File: src/rtl/sseg4_scheduler.sv
// sseg4_scheduler: digit scan generator and two-requester display arbiter.
// Ownership, data and format changes are applied only on frame boundaries
// so the seven-segment driver never shows a torn frame.
module sseg4_scheduler #(
   parameter int unsigned REFRESH_DIV = 100000,
   parameter int unsigned HOLD_FRAMES = 4
) (
   input  logic        clk,
   input  logic        rst_n,
   input  logic [1:0]  req,
   input  logic [11:0] val0,
   input  logic [11:0] val1,
   input  logic [1:0]  hex_dec_in,
   input  logic [1:0]  sign_in,
   output logic [1:0]  gnt,
   output logic [15:0] data,
   output logic        hex_dec,
   output logic        sign,
   output logic [1:0]  digit_sel,
   output logic        frame_done
);

   localparam int unsigned CNT_W  = (REFRESH_DIV > 1) ? $clog2(REFRESH_DIV) : 1;
   localparam int unsigned HOLD_W = (HOLD_FRAMES > 1) ? $clog2(HOLD_FRAMES) : 1;
   localparam logic [CNT_W-1:0]  CNT_MAX  = CNT_W'(REFRESH_DIV - 1);
   localparam logic [HOLD_W-1:0] HOLD_MAX = HOLD_W'(HOLD_FRAMES - 1);

   typedef enum logic [1:0] {
      IDLE = 2'd0,
      OWN0 = 2'd1,
      OWN1 = 2'd2
   } state_t;

   state_t             state_q, state_d;
   logic [CNT_W-1:0]   cnt_q, cnt_d;
   logic [1:0]         digit_sel_q, digit_sel_d;
   logic [HOLD_W-1:0]  hold_cnt_q, hold_cnt_d;
   logic               last_q, last_d;
   logic [1:0]         gnt_q, gnt_d;
   logic [15:0]        data_q, data_d;
   logic               hex_dec_q, hex_dec_d;
   logic               sign_q, sign_d;
   logic               frame_done_q, frame_done_d;

   logic tick;
   logic frame_end;
   logic owner;
   logic other;
   logic first;
   logic sel;

   assign tick      = (cnt_q == CNT_MAX);
   assign frame_end = tick && (digit_sel_q == 2'd3);

   // Prescaler and digit scan counter.
   always_comb begin
      cnt_d       = tick ? '0 : cnt_q + CNT_W'(1);
      digit_sel_d = tick ? digit_sel_q + 2'd1 : digit_sel_q;
   end

   // Owner arbitration and frame-boundary latching of the display payload.
   always_comb begin
      state_d      = state_q;
      hold_cnt_d   = hold_cnt_q;
      last_d       = last_q;
      gnt_d        = gnt_q;
      data_d       = data_q;
      hex_dec_d    = hex_dec_q;
      sign_d       = sign_q;
      frame_done_d = frame_end;
      owner        = (state_q == OWN1);
      other        = ~owner;
      first        = ~last_q;
      sel          = 1'b0;

      if (frame_end) begin
         if ((state_q != IDLE) && req[owner] &&
             ((hold_cnt_q < HOLD_MAX) || !req[other])) begin
            // Keep the current owner; hold count saturates.
            if (hold_cnt_q < HOLD_MAX) begin
               hold_cnt_d = hold_cnt_q + HOLD_W'(1);
            end
         end else if (|req) begin
            // Round-robin starting from the requester after the last owner.
            if (req[first]) begin
               state_d = first ? OWN1 : OWN0;
               last_d  = first;
            end else begin
               state_d = last_q ? OWN1 : OWN0;
               last_d  = last_q;
            end
            hold_cnt_d = '0;
         end else begin
            state_d    = IDLE;
            hold_cnt_d = '0;
         end

         sel = (state_d == OWN1);
         case (state_d)
            OWN0:    gnt_d = 2'b01;
            OWN1:    gnt_d = 2'b10;
            default: gnt_d = 2'b00;
         endcase
         if (state_d == IDLE) begin
            data_d    = 16'h0000;
            hex_dec_d = 1'b0;
            sign_d    = 1'b0;
         end else begin
            data_d    = {4'b0000, (sel ? val1 : val0)};
            hex_dec_d = hex_dec_in[sel];
            sign_d    = sign_in[sel];
         end
      end
   end

   // State and output registers.
   always_ff @(posedge clk or negedge rst_n) begin
      if (!rst_n) begin
         state_q      <= IDLE;
         cnt_q        <= '0;
         digit_sel_q  <= 2'd0;
         hold_cnt_q   <= '0;
         last_q       <= 1'b1;
         gnt_q        <= 2'b00;
         data_q       <= 16'h0000;
         hex_dec_q    <= 1'b0;
         sign_q       <= 1'b0;
         frame_done_q <= 1'b0;
      end else begin
         state_q      <= state_d;
         cnt_q        <= cnt_d;
         digit_sel_q  <= digit_sel_d;
         hold_cnt_q   <= hold_cnt_d;
         last_q       <= last_d;
         gnt_q        <= gnt_d;
         data_q       <= data_d;
         hex_dec_q    <= hex_dec_d;
         sign_q       <= sign_d;
         frame_done_q <= frame_done_d;
      end
   end

   assign gnt        = gnt_q;
   assign data       = data_q;
   assign hex_dec    = hex_dec_q;
   assign sign       = sign_q;
   assign digit_sel  = digit_sel_q;
   assign frame_done = frame_done_q;

endmodule

File: config.mk
export PLATFORM = asap7
export DESIGN_NAME = sseg4_scheduler
export DESIGN_NICKNAME = d
export VERILOG_FILES = /design/src/rtl/sseg4_scheduler.sv
export SDC_FILE = /design/constraint.sdc
export NUM_CORES = 1
export LEC_CHECK = 0
export BUFFER_PORTS_ARGS = -buffer_cell BUFx2_ASAP7_75t_R
export CAP_MARGIN = 25
export CORE_UTILIZATION = 30
export CORNER = WC
export CTS_BUF_LIST = BUFx8_ASAP7_75t_R
export CTS_CLUSTER_DIAMETER = 8
export DETAILED_ROUTE_END_ITERATION = 8
export PLACE_DENSITY_LB_ADDON = 0.08
export SYNTH_ARGS = -nofsm -noshare
export SYNTH_HDL_FRONTEND = slang
export SYNTH_SLANG_ARGS = --single-unit
File: constraint.sdc
# times in ps, capacitances in fF
create_clock -name clk -period 510 [get_ports clk]
set_input_delay 51 -clock clk [delete_from_list [all_inputs] [get_ports clk]]
set_output_delay 51 -clock clk [all_outputs]
set_load 1 [all_outputs]
# Yosys cells after proc, flatten, opt, wreduce, memory -nomap -nowiden
# Index checks and enable logic that the tools add are counted.
# totals
ff_bits	45
inputBits	32
word_cells	61
# op_classes
n_addsub	3
magnitude_cmp	5
n_eq_ne	6
n_mux	24
bitwise_logic	3
n_reduce_logical	10
# op_table
op	count
$mux W12	2
$add A17 B1 Y17 const B	1
$eq A17 B17 Y1 const B	1
$mux W17	1
$mux W2	8
$mux W1	12
$lt A1 B2 Y1 const B	4
$eq A2 B2 Y1 const B	3
$add A2 B1 Y2 const B	2
$pmux W2 S2	1
$reduce_and A4 Y1	1
$logic_and A1 B1 Y1	3
$not A1 Y1	3
$eq A2 B1 Y1 const B	1
$logic_not A2 Y1	1
$lt A2 B2 Y1 const B	1
$ne A2 B2 Y1 const B	1
$reduce_and A2 Y1	1
$reduce_bool A2 Y1	1
$reduce_or A2 Y1	1
$logic_not A1 Y1	1
$logic_or A1 B1 Y1	1

# Depth between registers and ports, before layout
# Gate-level depths: netlist (run 1).
# logic_depth
word_depth	13
ltp_mapped	8
depth_no_buf	5

# Worst setup path before layout (run 1)
# No wires, ideal clock.
# synth_path
path_kind	register to register
startpoint	reg cnt_q[0]
endpoint	reg last_q
t_arrival_ps	425.8
path_slack_ps	45.3
stages_incl_launch_ff	6
path_buffers	1
period_less_slack_ps	464.7
cell_sequence	DFFASRHQNx1 > OR5x1 > OR5x1 > BUFx3 > OR4x1 > OAI21x1
# synth_via
elab_chain_len	3
# synth_rtl
element	line	source
from (decl)	35	logic [CNT_W-1:0] cnt_q, cnt_d;
from (signal assigned)	131	cnt_q <= cnt_d;
$eq A17 B17 Y1	52	assign tick = (cnt_q == CNT_MAX);
$logic_and A1 B1 Y1	53	assign frame_end = tick && (digit_sel_q == 2'd3);
$reduce_and A4 Y1 (no source line)	--	
to (signal assigned)	134	last_q <= last_d;
to (decl)	38	logic last_q, last_d;
# No other way between the ends.
# A chain may end at the register's enable or synchronous reset.

# Worst setup path in the final report (run 1)
# layout_path
startpoint	reg cnt_q[3]
endpoint	reg data_q[5] (netlist: data[5])
# layout_via
elab_chain_len	2
# layout_rtl
element	line	source
$eq A17 B17 Y1	52	
$logic_and A1 B1 Y1	53	
to (signal assigned)	136	data_q <= data_d;
to (decl)	40	logic [15:0] data_q, data_d;
# No other way between the ends.

==> flow_summary_export.csv, run 1 <==
group,metric,value,unit
status,status,"complete, no violations",
floorplan,core,111,sq um
pwr,p_int,94.5,uW
setup_path,rr_worst_depth,6,
place,hpwl,549,um
cells_and_area,syn_to_final_growth,25.3,%
global_routing,grt_max_degree,25,
cts,clock_latency,69,ps
setup_path,crit_chain,"OR5x1 > OR4x1 > OR2x2 > NOR2x2 > BUFx6f > OAI22x1",
cts,cts_root_buf,"BUFx8",
pwr,swShare,26.6,%
detailed_routing,drt_wl_total,722,um
detailed_routing,vias,2455,
floorplan,die_y,12.7,um
cts,clkTransAtPathRegs,23,ps
setup_path,timing.rr.end,"data[5]",
synth,synth_top_area_share,45.6,%
synth,avgSynthCellArea,0.143,sq um
synth,synthDistinctLibCells,32,
sta,skew,3.95,ps
synth,netlist_area,34.1,sq um
sta,post-route-period-util,91.1,%
synth,synth_ff_type,"DFFASRHQNx1",
sta,layout_setup_ws,45.4,ps
synth,synthTopCellsByArea,"DFFASRHQNx1, INVx1, AO221x1",
cts,cts_max_level,2,
pwr,vdd_drop_max,0.00115,V
global_routing,grt_pass1_wl,1140,um
place,place_ws,46.0,ps
sta,period_needed,465,ps
sta,fmaxAchievable,2150,MHz
cells_and_area,finish.utilization,38.3,%
pwr,p_total,129,uW
job,drv_cap,0,
synth,yosys_warnings,1,
floorplan,die_area,160,sq um
setup_path,r2r_slack,45,ps
sta,final_max_slew_viol_count,0,
synth,synth_top_area_cell,"DFFASRHQNx1",
pwr,p_seq_share,39.3,%
setup_path,worstPathArrival,525,ps
setup_path,r2r-start,"cnt_q[3]",
synth,yosysSeqAreaShare,45.6,%
cts,post_cts.repair.setup_buffers,0,
cts,cts_num_sinks,41,
floorplan,io_pins,55,
pwr,power.switching,34.4,uW
setup_path,slowest_delay,103,ps
sta,finalSetupViolCount,0,
cts,numCtsBuffers,5,
cts,post_cts_resized,0,
synth,netlist_top_cells_count,"INVx1, DFFASRHQNx1, OA21x2, AO221x1, OAI22x1",
detailed_routing,vias_per_cell,5.93,
setup_path,end_kind,"flop",
detailed_routing,first_iter_violations,81,
min_path,min_path_type,"primary input to async pin",
sta,maxSlewHeadroom,46.0,%
pwr,leakage,0.444,uW
detailed_routing,post-route-drc-count,0,
sta,setup-tns-final,0,ps
synth,synthArstFlopShare,100,%
floorplan,die_w,12.7,um
synth,synth_most_common_cell,"INVx1",
synth,ys_ff_latch,41,
global_routing,first_global_vias,2375,
cells_and_area,nets,367,
cells_and_area,n_antenna_cell,0,
cells_and_area,drive_above_1_share,34.8,%
setup_path,setup.worst_path.start_class,"flop",
cts,cts_hold_buf,0,
setup_path,cp_top_family,"simple AND/OR/NAND/NOR gates",
floorplan,row_count,39,
setup_path,crit_type,"flop to flop",
cts,ctsLongestPathBuffers,2,
global_routing,grt_use_total,5.59,%
floorplan,start_util,30.6,%
pwr,clkPwrFrac,47.9,%
pwr,pwr-share-comb,12.7,%
pwr,power_density,3030,nW/um^2
sta,worst_pin_slew,173,ps
setup_path,required,570,ps
setup_path,slowest_stage,"OR5x1",
detailed_routing,dr.pass1.iters,2,
sta,rsz0062_at_grt,"false",
place,port_buffers,50,
synth,synthCells,238,
detailed_routing,detail-route-antenna-nets,0,
cts,cts_tree,"built",
setup_path,cp_max_fo,8,
global_routing,globalRouteOverflowTotal,0,
detailed_routing,wire_per_inst,1.74,um
place,place.gp.congestion,0.520,
setup_path,path_buf_inv,1,
sta,hold_viol_final,0,
[how the worst max path moves through the flow]
stage                  start        to  slack, ps  cells after the start
finish              cnt_q[3]   data[5]         45                      6
CTS                 cnt_q[3]   data[5]         46                      6
global route        cnt_q[3]  data[10]         23                      6
global placement    cnt_q[3]   data[5]         52                      6
floorplan           cnt_q[0]    last_q         45                      5
detailed placement  cnt_q[3]   data[5]         46                      6
[sequential cells by signal (all words and copies together) (netlist names), 2 cells and up]
name	count
digit_sel	2
data	12
cnt_q	17
gnt	2
state_q	2
hold_cnt_q	2
[final cells by class]
class                   count  area, sq um
fillers                   610         68.8
flip-flops and latches     41         15.5
multi-input cells         125         14.6
repair buffers             62         4.64
inverters                  55         2.41
well taps                  78         2.27
tie cells                  45         1.97
clock buffers               7         1.22
clock inverters             1       0.0583
[stage by stage]
step           hold slack, ps  instance area [sq um]  cells
2_1_floorplan            8.16                   35.9    281
3_3_place_gp             82.6                   41.4    406
3_5_place_dp             83.3                   41.4    406
4_1_cts                  12.4                   42.7    414
5_1_grt                  12.4                   42.7    414
6_report                 7.40                   42.7    414
[per-layer routing]
metal	global-route usage [%]	wire, um	up-vias	part of all wire [%]
M6	0	0	0	0
M7	0	0	-	0
M4	1.57	39	36	5.4
M3	10.7	338	101	47
M1	-	-	940	-
M5	2.36	33	0	4.6
M2	12.9	310	1378	43
[layout by cell type, fill, tap and decap left out, types with 5 or more instances in the layout]
cell / Yosys / layout
OR2x2: 9 / 9
XOR2x2: 6 / 6
OA21x2: 20 / 20
DFFASRHQNx1: 41 / 41
NAND2x1: 10 / 10
BUFx8: 0 / 7
OAI21x1: 6 / 6
AO21x1: 6 / 6
OR4x1: 5 / 5
OR3x1: 7 / 7
OAI22x1: 12 / 12
INVx1: 55 / 55
TIEHIx1: 1 / 41
BUFx2: 10 / 58
AO221x1: 14 / 14
[power by group through the flow]
stage	logic (uW)	clock network, uW	registers (uW)
5_1_grt	17.7	65.7	50.9
2_1_floorplan	11.1	0	52.1
3_5_place_dp	16.6	0	52.1
4_1_cts	16.7	63.5	50.9
3_3_place_gp	16.7	0	52.1
6_report	16.5	62.0	50.9
[logic make-up after synthesis]
logic type / Yosys count / synth area share (%)
buf+inv: 70 / 11.3
compound gates: 68 / 25.0
simple gates: 47 / 13.0
flops: 41 / 45.6
xor+xnor: 10 / 4.71
other cells: 2 / 0.257
Power figures use the tool's default switching activity.
==> run 2, diff against run 1 <==
--- a/config.mk
+++ b/config.mk
@@ -13,6 +13,7 @@
 export CTS_CLUSTER_DIAMETER = 8
 export DETAILED_ROUTE_END_ITERATION = 8
 export PLACE_DENSITY_LB_ADDON = 0.08
+export RECOVER_POWER = 100
 export SYNTH_ARGS = -nofsm -noshare
 export SYNTH_HDL_FRONTEND = slang
 export SYNTH_SLANG_ARGS = --single-unit
==> run 2 against run 1 <==
Net effect: core utilization hardly changed; clock power hardly changed; via count stayed put; fmax is 2.4% lower; clock-buffer cell count stayed put; routed wire length stayed put; first-iteration DRC count stayed put; clock skew hardly changed; sequential share of layout area hardly changed; worst hold slack worse by 0.17 ps; critical endpoint is now gnt[0]; highest routed layer unchanged.
==> flow_summary_export.csv, run 2 (same netlist as run 1, synthesis figures left out) <==
group,metric,value,unit
place,place_inst,406,
detailed_routing,wl_m4,39,um
cts,cts_num_sinks,41,
global_routing,globalRouteOverflowTotal,0,
detailed_routing,top_layer,"M5",
place,hpwl,549,um
cells_and_area,syn_to_final_growth,25.2,%
floorplan,row_count,39,
floorplan,die_y,12.7,um
detailed_routing,wl_m2,310,um
place,place_ws,46.0,ps
job,drv_cap,0,
detailed_routing,dr.pass1.iters,2,
detailed_routing,wl_m3,338,um
cells_and_area,finish.utilization,38.3,%
floorplan,die_w,12.7,um
sta,maxSlewHeadroom,46.2,%
sta,finalSetupViolCount,0,
pwr,leakage,0.442,uW
place,port_buffers,50,
cells_and_area,regMostFlops,"cnt_q",
floorplan,die_area,160,sq um
setup_path,setup.worst_path.start_class,"flop",
cts,clock_latency,69,ps
cts,cts_tree,"built",
setup_path,crit_start,"cnt_q[3]",
pwr,swShare,26.6,%
place,place.gp.congestion,0.520,
cts,cts_max_level,2,
sta,fmaxAchievable,2100,MHz
setup_path,r2r-start,"cnt_q[3]",
pwr,power.switching,34.4,uW
setup_path,cp_max_fo,13,
sta,setup-tns-final,0,ps
cells_and_area,nets,367,
cts,post_cts_resized,0,
cts,cts_hold_buf,0,
sta,period_needed,476,ps
floorplan,start_util,30.6,%
pwr,p_seq_share,39.3,%
setup_path,worstPathArrival,516,ps
detailed_routing,vias,2455,
pwr,clkPwrFrac,47.9,%
sta,hold_viol_final,0,
detailed_routing,detail-route-antenna-nets,0,
cells_and_area,final_common_cell,"BUFx2",
pwr,pwr-share-comb,12.7,%
detailed_routing,drt_wl_total,722,um
sta,rsz0062_at_grt,"false",
detailed_routing,wire_per_inst,1.74,um
cells_and_area,drive_above_1_share,34.8,%
status,status,"complete, no violations",
pwr,power_density,3030,nW/um^2
setup_path,end_kind,"flop",
cts,cts_root_buf,"BUFx8",
setup_path,crit_type,"flop to flop",
global_routing,grt_pass1_wl,1140,um
pwr,p_total,129,uW
sta,layout_setup_ws,33.9,ps
global_routing,grt_use_total,5.59,%
detailed_routing,vias_per_cell,5.93,
floorplan,core,111,sq um
cells_and_area,n_antenna_cell,0,
sta,worst_pin_slew,172,ps
cts,post_cts.repair.setup_buffers,0,
global_routing,first_global_vias,2375,
sta,skew,3.95,ps
floorplan,io_pins,55,
cells_and_area,largest_reg_flops,17,
pwr,vdd_drop_max,0.00115,V
sta,post-route-period-util,93.4,%
sta,final_max_slew_viol_count,0,
min_path,min_path_type,"primary input to async pin",
global_routing,grt_max_degree,25,
cts,numCtsBuffers,5,
cts,clkTransAtPathRegs,23,ps
detailed_routing,post-route-drc-count,0,
cells_and_area,mostFrequentLayoutCells,"BUFx2, INVx1, DFFASRHQNx1, TIEHIx1, OA21x2",
cts,ctsLongestPathBuffers,2,
cells_and_area,fin_cells,414,
setup_path,required,550,ps
detailed_routing,first_iter_violations,81,
pwr,p_int,94.5,uW
## run 2: area by class of cell
type	count	area (sq um)
clock inverters	1	0.0583
tie cells	45	1.97
clock buffers	7	1.22
fillers	610	68.8
inverters	55	2.41
multi-input cells	125	14.6
flip-flops and latches	41	15.5
well taps	78	2.27
repair buffers	62	4.59
## run 2: metrics by stage
step | instance area (sq um) | hold WS, ps
CTS | 42.7 | 12.4
global route | 42.6 | 12.3
detailed placement | 41.4 | 83.3
finish | 42.6 | 7.23
floorplan | 35.9 | 8.16
global placement | 41.4 | 82.6
## run 2: power by group through the flow
stage | Clock (uW) | Combinational, uW | Sequential [uW]
5_1_grt | 65.7 | 17.6 | 50.9
3_3_place_gp | 0 | 16.7 | 52.1
6_report | 62.0 | 16.4 | 50.9
3_5_place_dp | 0 | 16.6 | 52.1
2_1_floorplan | 0 | 11.1 | 52.1
4_1_cts | 63.5 | 16.7 | 50.9
## run 2: final timing paths
check	end	slack, ps	cells after the start
max	gnt[0]	34	5
min	cnt_q[0]	7	1
max reg2reg	gnt[0]	34	5
min reg2reg	sign	82	1
max in group asynchronous	data[4]	358	2
min in group clk	data[4]	35	4
## run 2: layer usage
metal	track usage (%)	vias to the layer above
M3	10.7	101
M5	2.36	0
M2	12.9	1378
M6	0	0
M4	1.57	36
M1	-	940
M7	0	-
## run 2: worst max-delay path, stage by stage, from the launching register on
cell and delay [ps]:
DFFASRHQNx1 102, OR5x1 103, OR5x1 86, BUFx2 62, AOI211x1 46, AO22x2 46
==> run 3, diff against run 2 <==
--- a/config.mk
+++ b/config.mk
@@ -7,7 +7,7 @@
 export LEC_CHECK = 0
 export BUFFER_PORTS_ARGS = -buffer_cell BUFx2_ASAP7_75t_R
 export CAP_MARGIN = 25
-export CORE_UTILIZATION = 30
+export CORE_UTILIZATION = 45
 export CORNER = WC
 export CTS_BUF_LIST = BUFx8_ASAP7_75t_R
 export CTS_CLUSTER_DIAMETER = 8
==> run 3 against run 2 <==
Net effect: the run now ends with hold timing unresolved; register-to-register slack gained 3 ps; sequential cell count is the same; worst setup slack gained 3.4 ps; clock skew grew 0.40 ps; largest cell class unchanged; routed wire length shrank 11%; core utilization grew 20 points.
==> flow_summary_export.csv, run 3 (same netlist as run 1, synthesis figures left out) <==
group,metric,value,unit
status,violations,"hold timing",
cells_and_area,finish.utilization,57.9,%
sta,fmaxAchievable,2120,MHz
sta,post-route-period-util,92.7,%
detailed_routing,first_iter_violations,105,
setup_path,crit_type,"flop to flop",
detailed_routing,dr.pass1.iters,4,
global_routing,grt_pass1_wl,1050,um
floorplan,die_y,10.7,um
cts,ctsLongestPathBuffers,2,
sta,hold_viol_final,1,
cells_and_area,nets,366,
sta,final_max_slew_viol_count,0,
sta,worst_pin_slew,198,ps
floorplan,io_pins,55,
setup_path,cp_max_fo,12,
pwr,p_seq_share,41.2,%
detailed_routing,post-route-drc-count,0,
cts,cts_num_sinks,41,
detailed_routing,wire_per_inst,1.61,um
sta,setup-tns-final,0,ps
floorplan,core,72.3,sq um
global_routing,grt_use_total,7.28,%
setup_path,worstPathArrival,531,ps
cts,cts_root_buf,"BUFx8",
floorplan,row_count,31,
cts,cts_hold_buf,0,
detailed_routing,vias_per_cell,6.22,
pwr,vdd_drop_max,0.00114,V
sta,skew,4.35,ps
cts,clkTransAtPathRegs,26,ps
global_routing,globalRouteOverflowTotal,0,
place,dpl_cell_area,40.8,sq um
pwr,power_density,2950,nW/um^2
sta,maxSlewHeadroom,38.1,%
cells_and_area,mostFrequentLayoutCells,"BUFx2, INVx1, DFFASRHQNx1, TIEHIx1, OA21x2",
global_routing,grt_max_degree,23,
cts,numCtsBuffers,5,
pwr,swShare,29.7,%
cells_and_area,drive_above_1_share,34.3,%
pwr,clkPwrFrac,45.6,%
place,place_inst,389,
cells_and_area,final_cell_area,41.9,sq um
setup_path,required,568,ps
cells_and_area,largest_reg_flops,17,
pwr,p_int,86.2,uW
pwr,power.switching,36.7,uW
setup_path,end_kind,"flop",
sta,hold_slack,-0.501,ps
detailed_routing,drt_wl_total,639,um
status,status,"finished, violations left",
cts,cts_tree,"built",
floorplan,die_w,10.7,um
cts,clock_latency,69,ps
global_routing,first_global_vias,2417,
pwr,leakage,0.435,uW
cts,post_cts_resized,0,
cts,cts_max_level,2,
detailed_routing,detail-route-antenna-nets,0,
setup_path,setup.worst_path.start_class,"flop",
cells_and_area,final_common_cell,"BUFx2",
sta,rsz0062_at_grt,"false",
cells_and_area,regMostFlops,"cnt_q",
detailed_routing,vias,2468,
sta,period_needed,473,ps
floorplan,start_util,47.1,%
place,hpwl,485,um
min_path,min_path_type,"primary input to async pin",
cells_and_area,n_antenna_cell,0,
sta,finalSetupViolCount,0,
job,drv_cap,0,
cells_and_area,fin_cells,397,
place,place.gp.congestion,0.563,
place,port_buffers,50,
floorplan,die_area,114,sq um
pwr,pwr-share-comb,13.2,%
cts,post_cts.repair.setup_buffers,0,
cells_and_area,syn_to_final_growth,22.9,%
==> run 3: changes by cell type in the layout (fill, tap and decap cells not counted), sizes merged <==
cell and change:
BUF -3, INV +2
==> run 3: power by group through the flow <==
stage / Sequential (uW) / Combinational, uW / Clock [uW]
final: 50.8 / 16.3 / 56.2
after floorplan: 52.1 / 11.1 / 0
after global routing: 50.8 / 17.3 / 59.3
after global placement: 52.1 / 16.2 / 0
after detailed placement: 52.1 / 16.3 / 0
after CTS: 50.8 / 16.3 / 56.9
==> run 3: metal layers <==
metal	wire, um	share of wire, %	track usage [%]
M7	0	0	0
M6	0	0	0
M5	38	5.9	3.60
M4	56	8.8	2.42
M3	303	47	14.0
M2	240	38	15.8
==> run 3: critical path, stage by stage (launching register included) <==
cell,delay (ps)
DFFASRHQNx1,102
OR5x1,100
OR4x1,74
OR2x2,58
NOR2x1,37
BUFx5,61
OAI22x1,25
==> run 3: worst paths after layout <==
path,start,end,slack [ps],cells after the start
min reg2reg,data[7],data[7],82,1
max in group asynchronous,rst_n,hex_dec,358,2
max reg2reg,cnt_q[3],data[7],37,6
min,rst_n,state_q[1],-0.5,1
min in group clk,sign_in[1],sign,33,4
max,cnt_q[3],data[7],37,6
==> run 3: metrics by stage <==
| step | setup slack (ps) | hold slack [ps] | power [uW] |
|---|---|---|---|
| 6_report | 37.3 | -0.501 | 123 |
| 5_1_grt | 20.3 | 2.47 | 127 |
| 4_1_cts | 43.1 | 0.578 | 124 |
| 3_5_place_dp | 46.7 | 81.1 | 68.4 |
| 3_3_place_gp | 48.7 | 78.8 | 68.3 |
| 2_1_floorplan | 45.3 | 8.16 | 63.2 |
==> run 3: final cells by class <==
type / count / area (sq um)
multi-input combinational: 125 / 14.5
tie: 45 / 1.97
inverter: 55 / 2.41
clock buffer: 5 / 0.875
tap: 62 / 1.81
sequential: 41 / 15.5
timing repair buffer: 61 / 4.49
clock inverter: 3 / 0.262
fill: 438 / 30.5
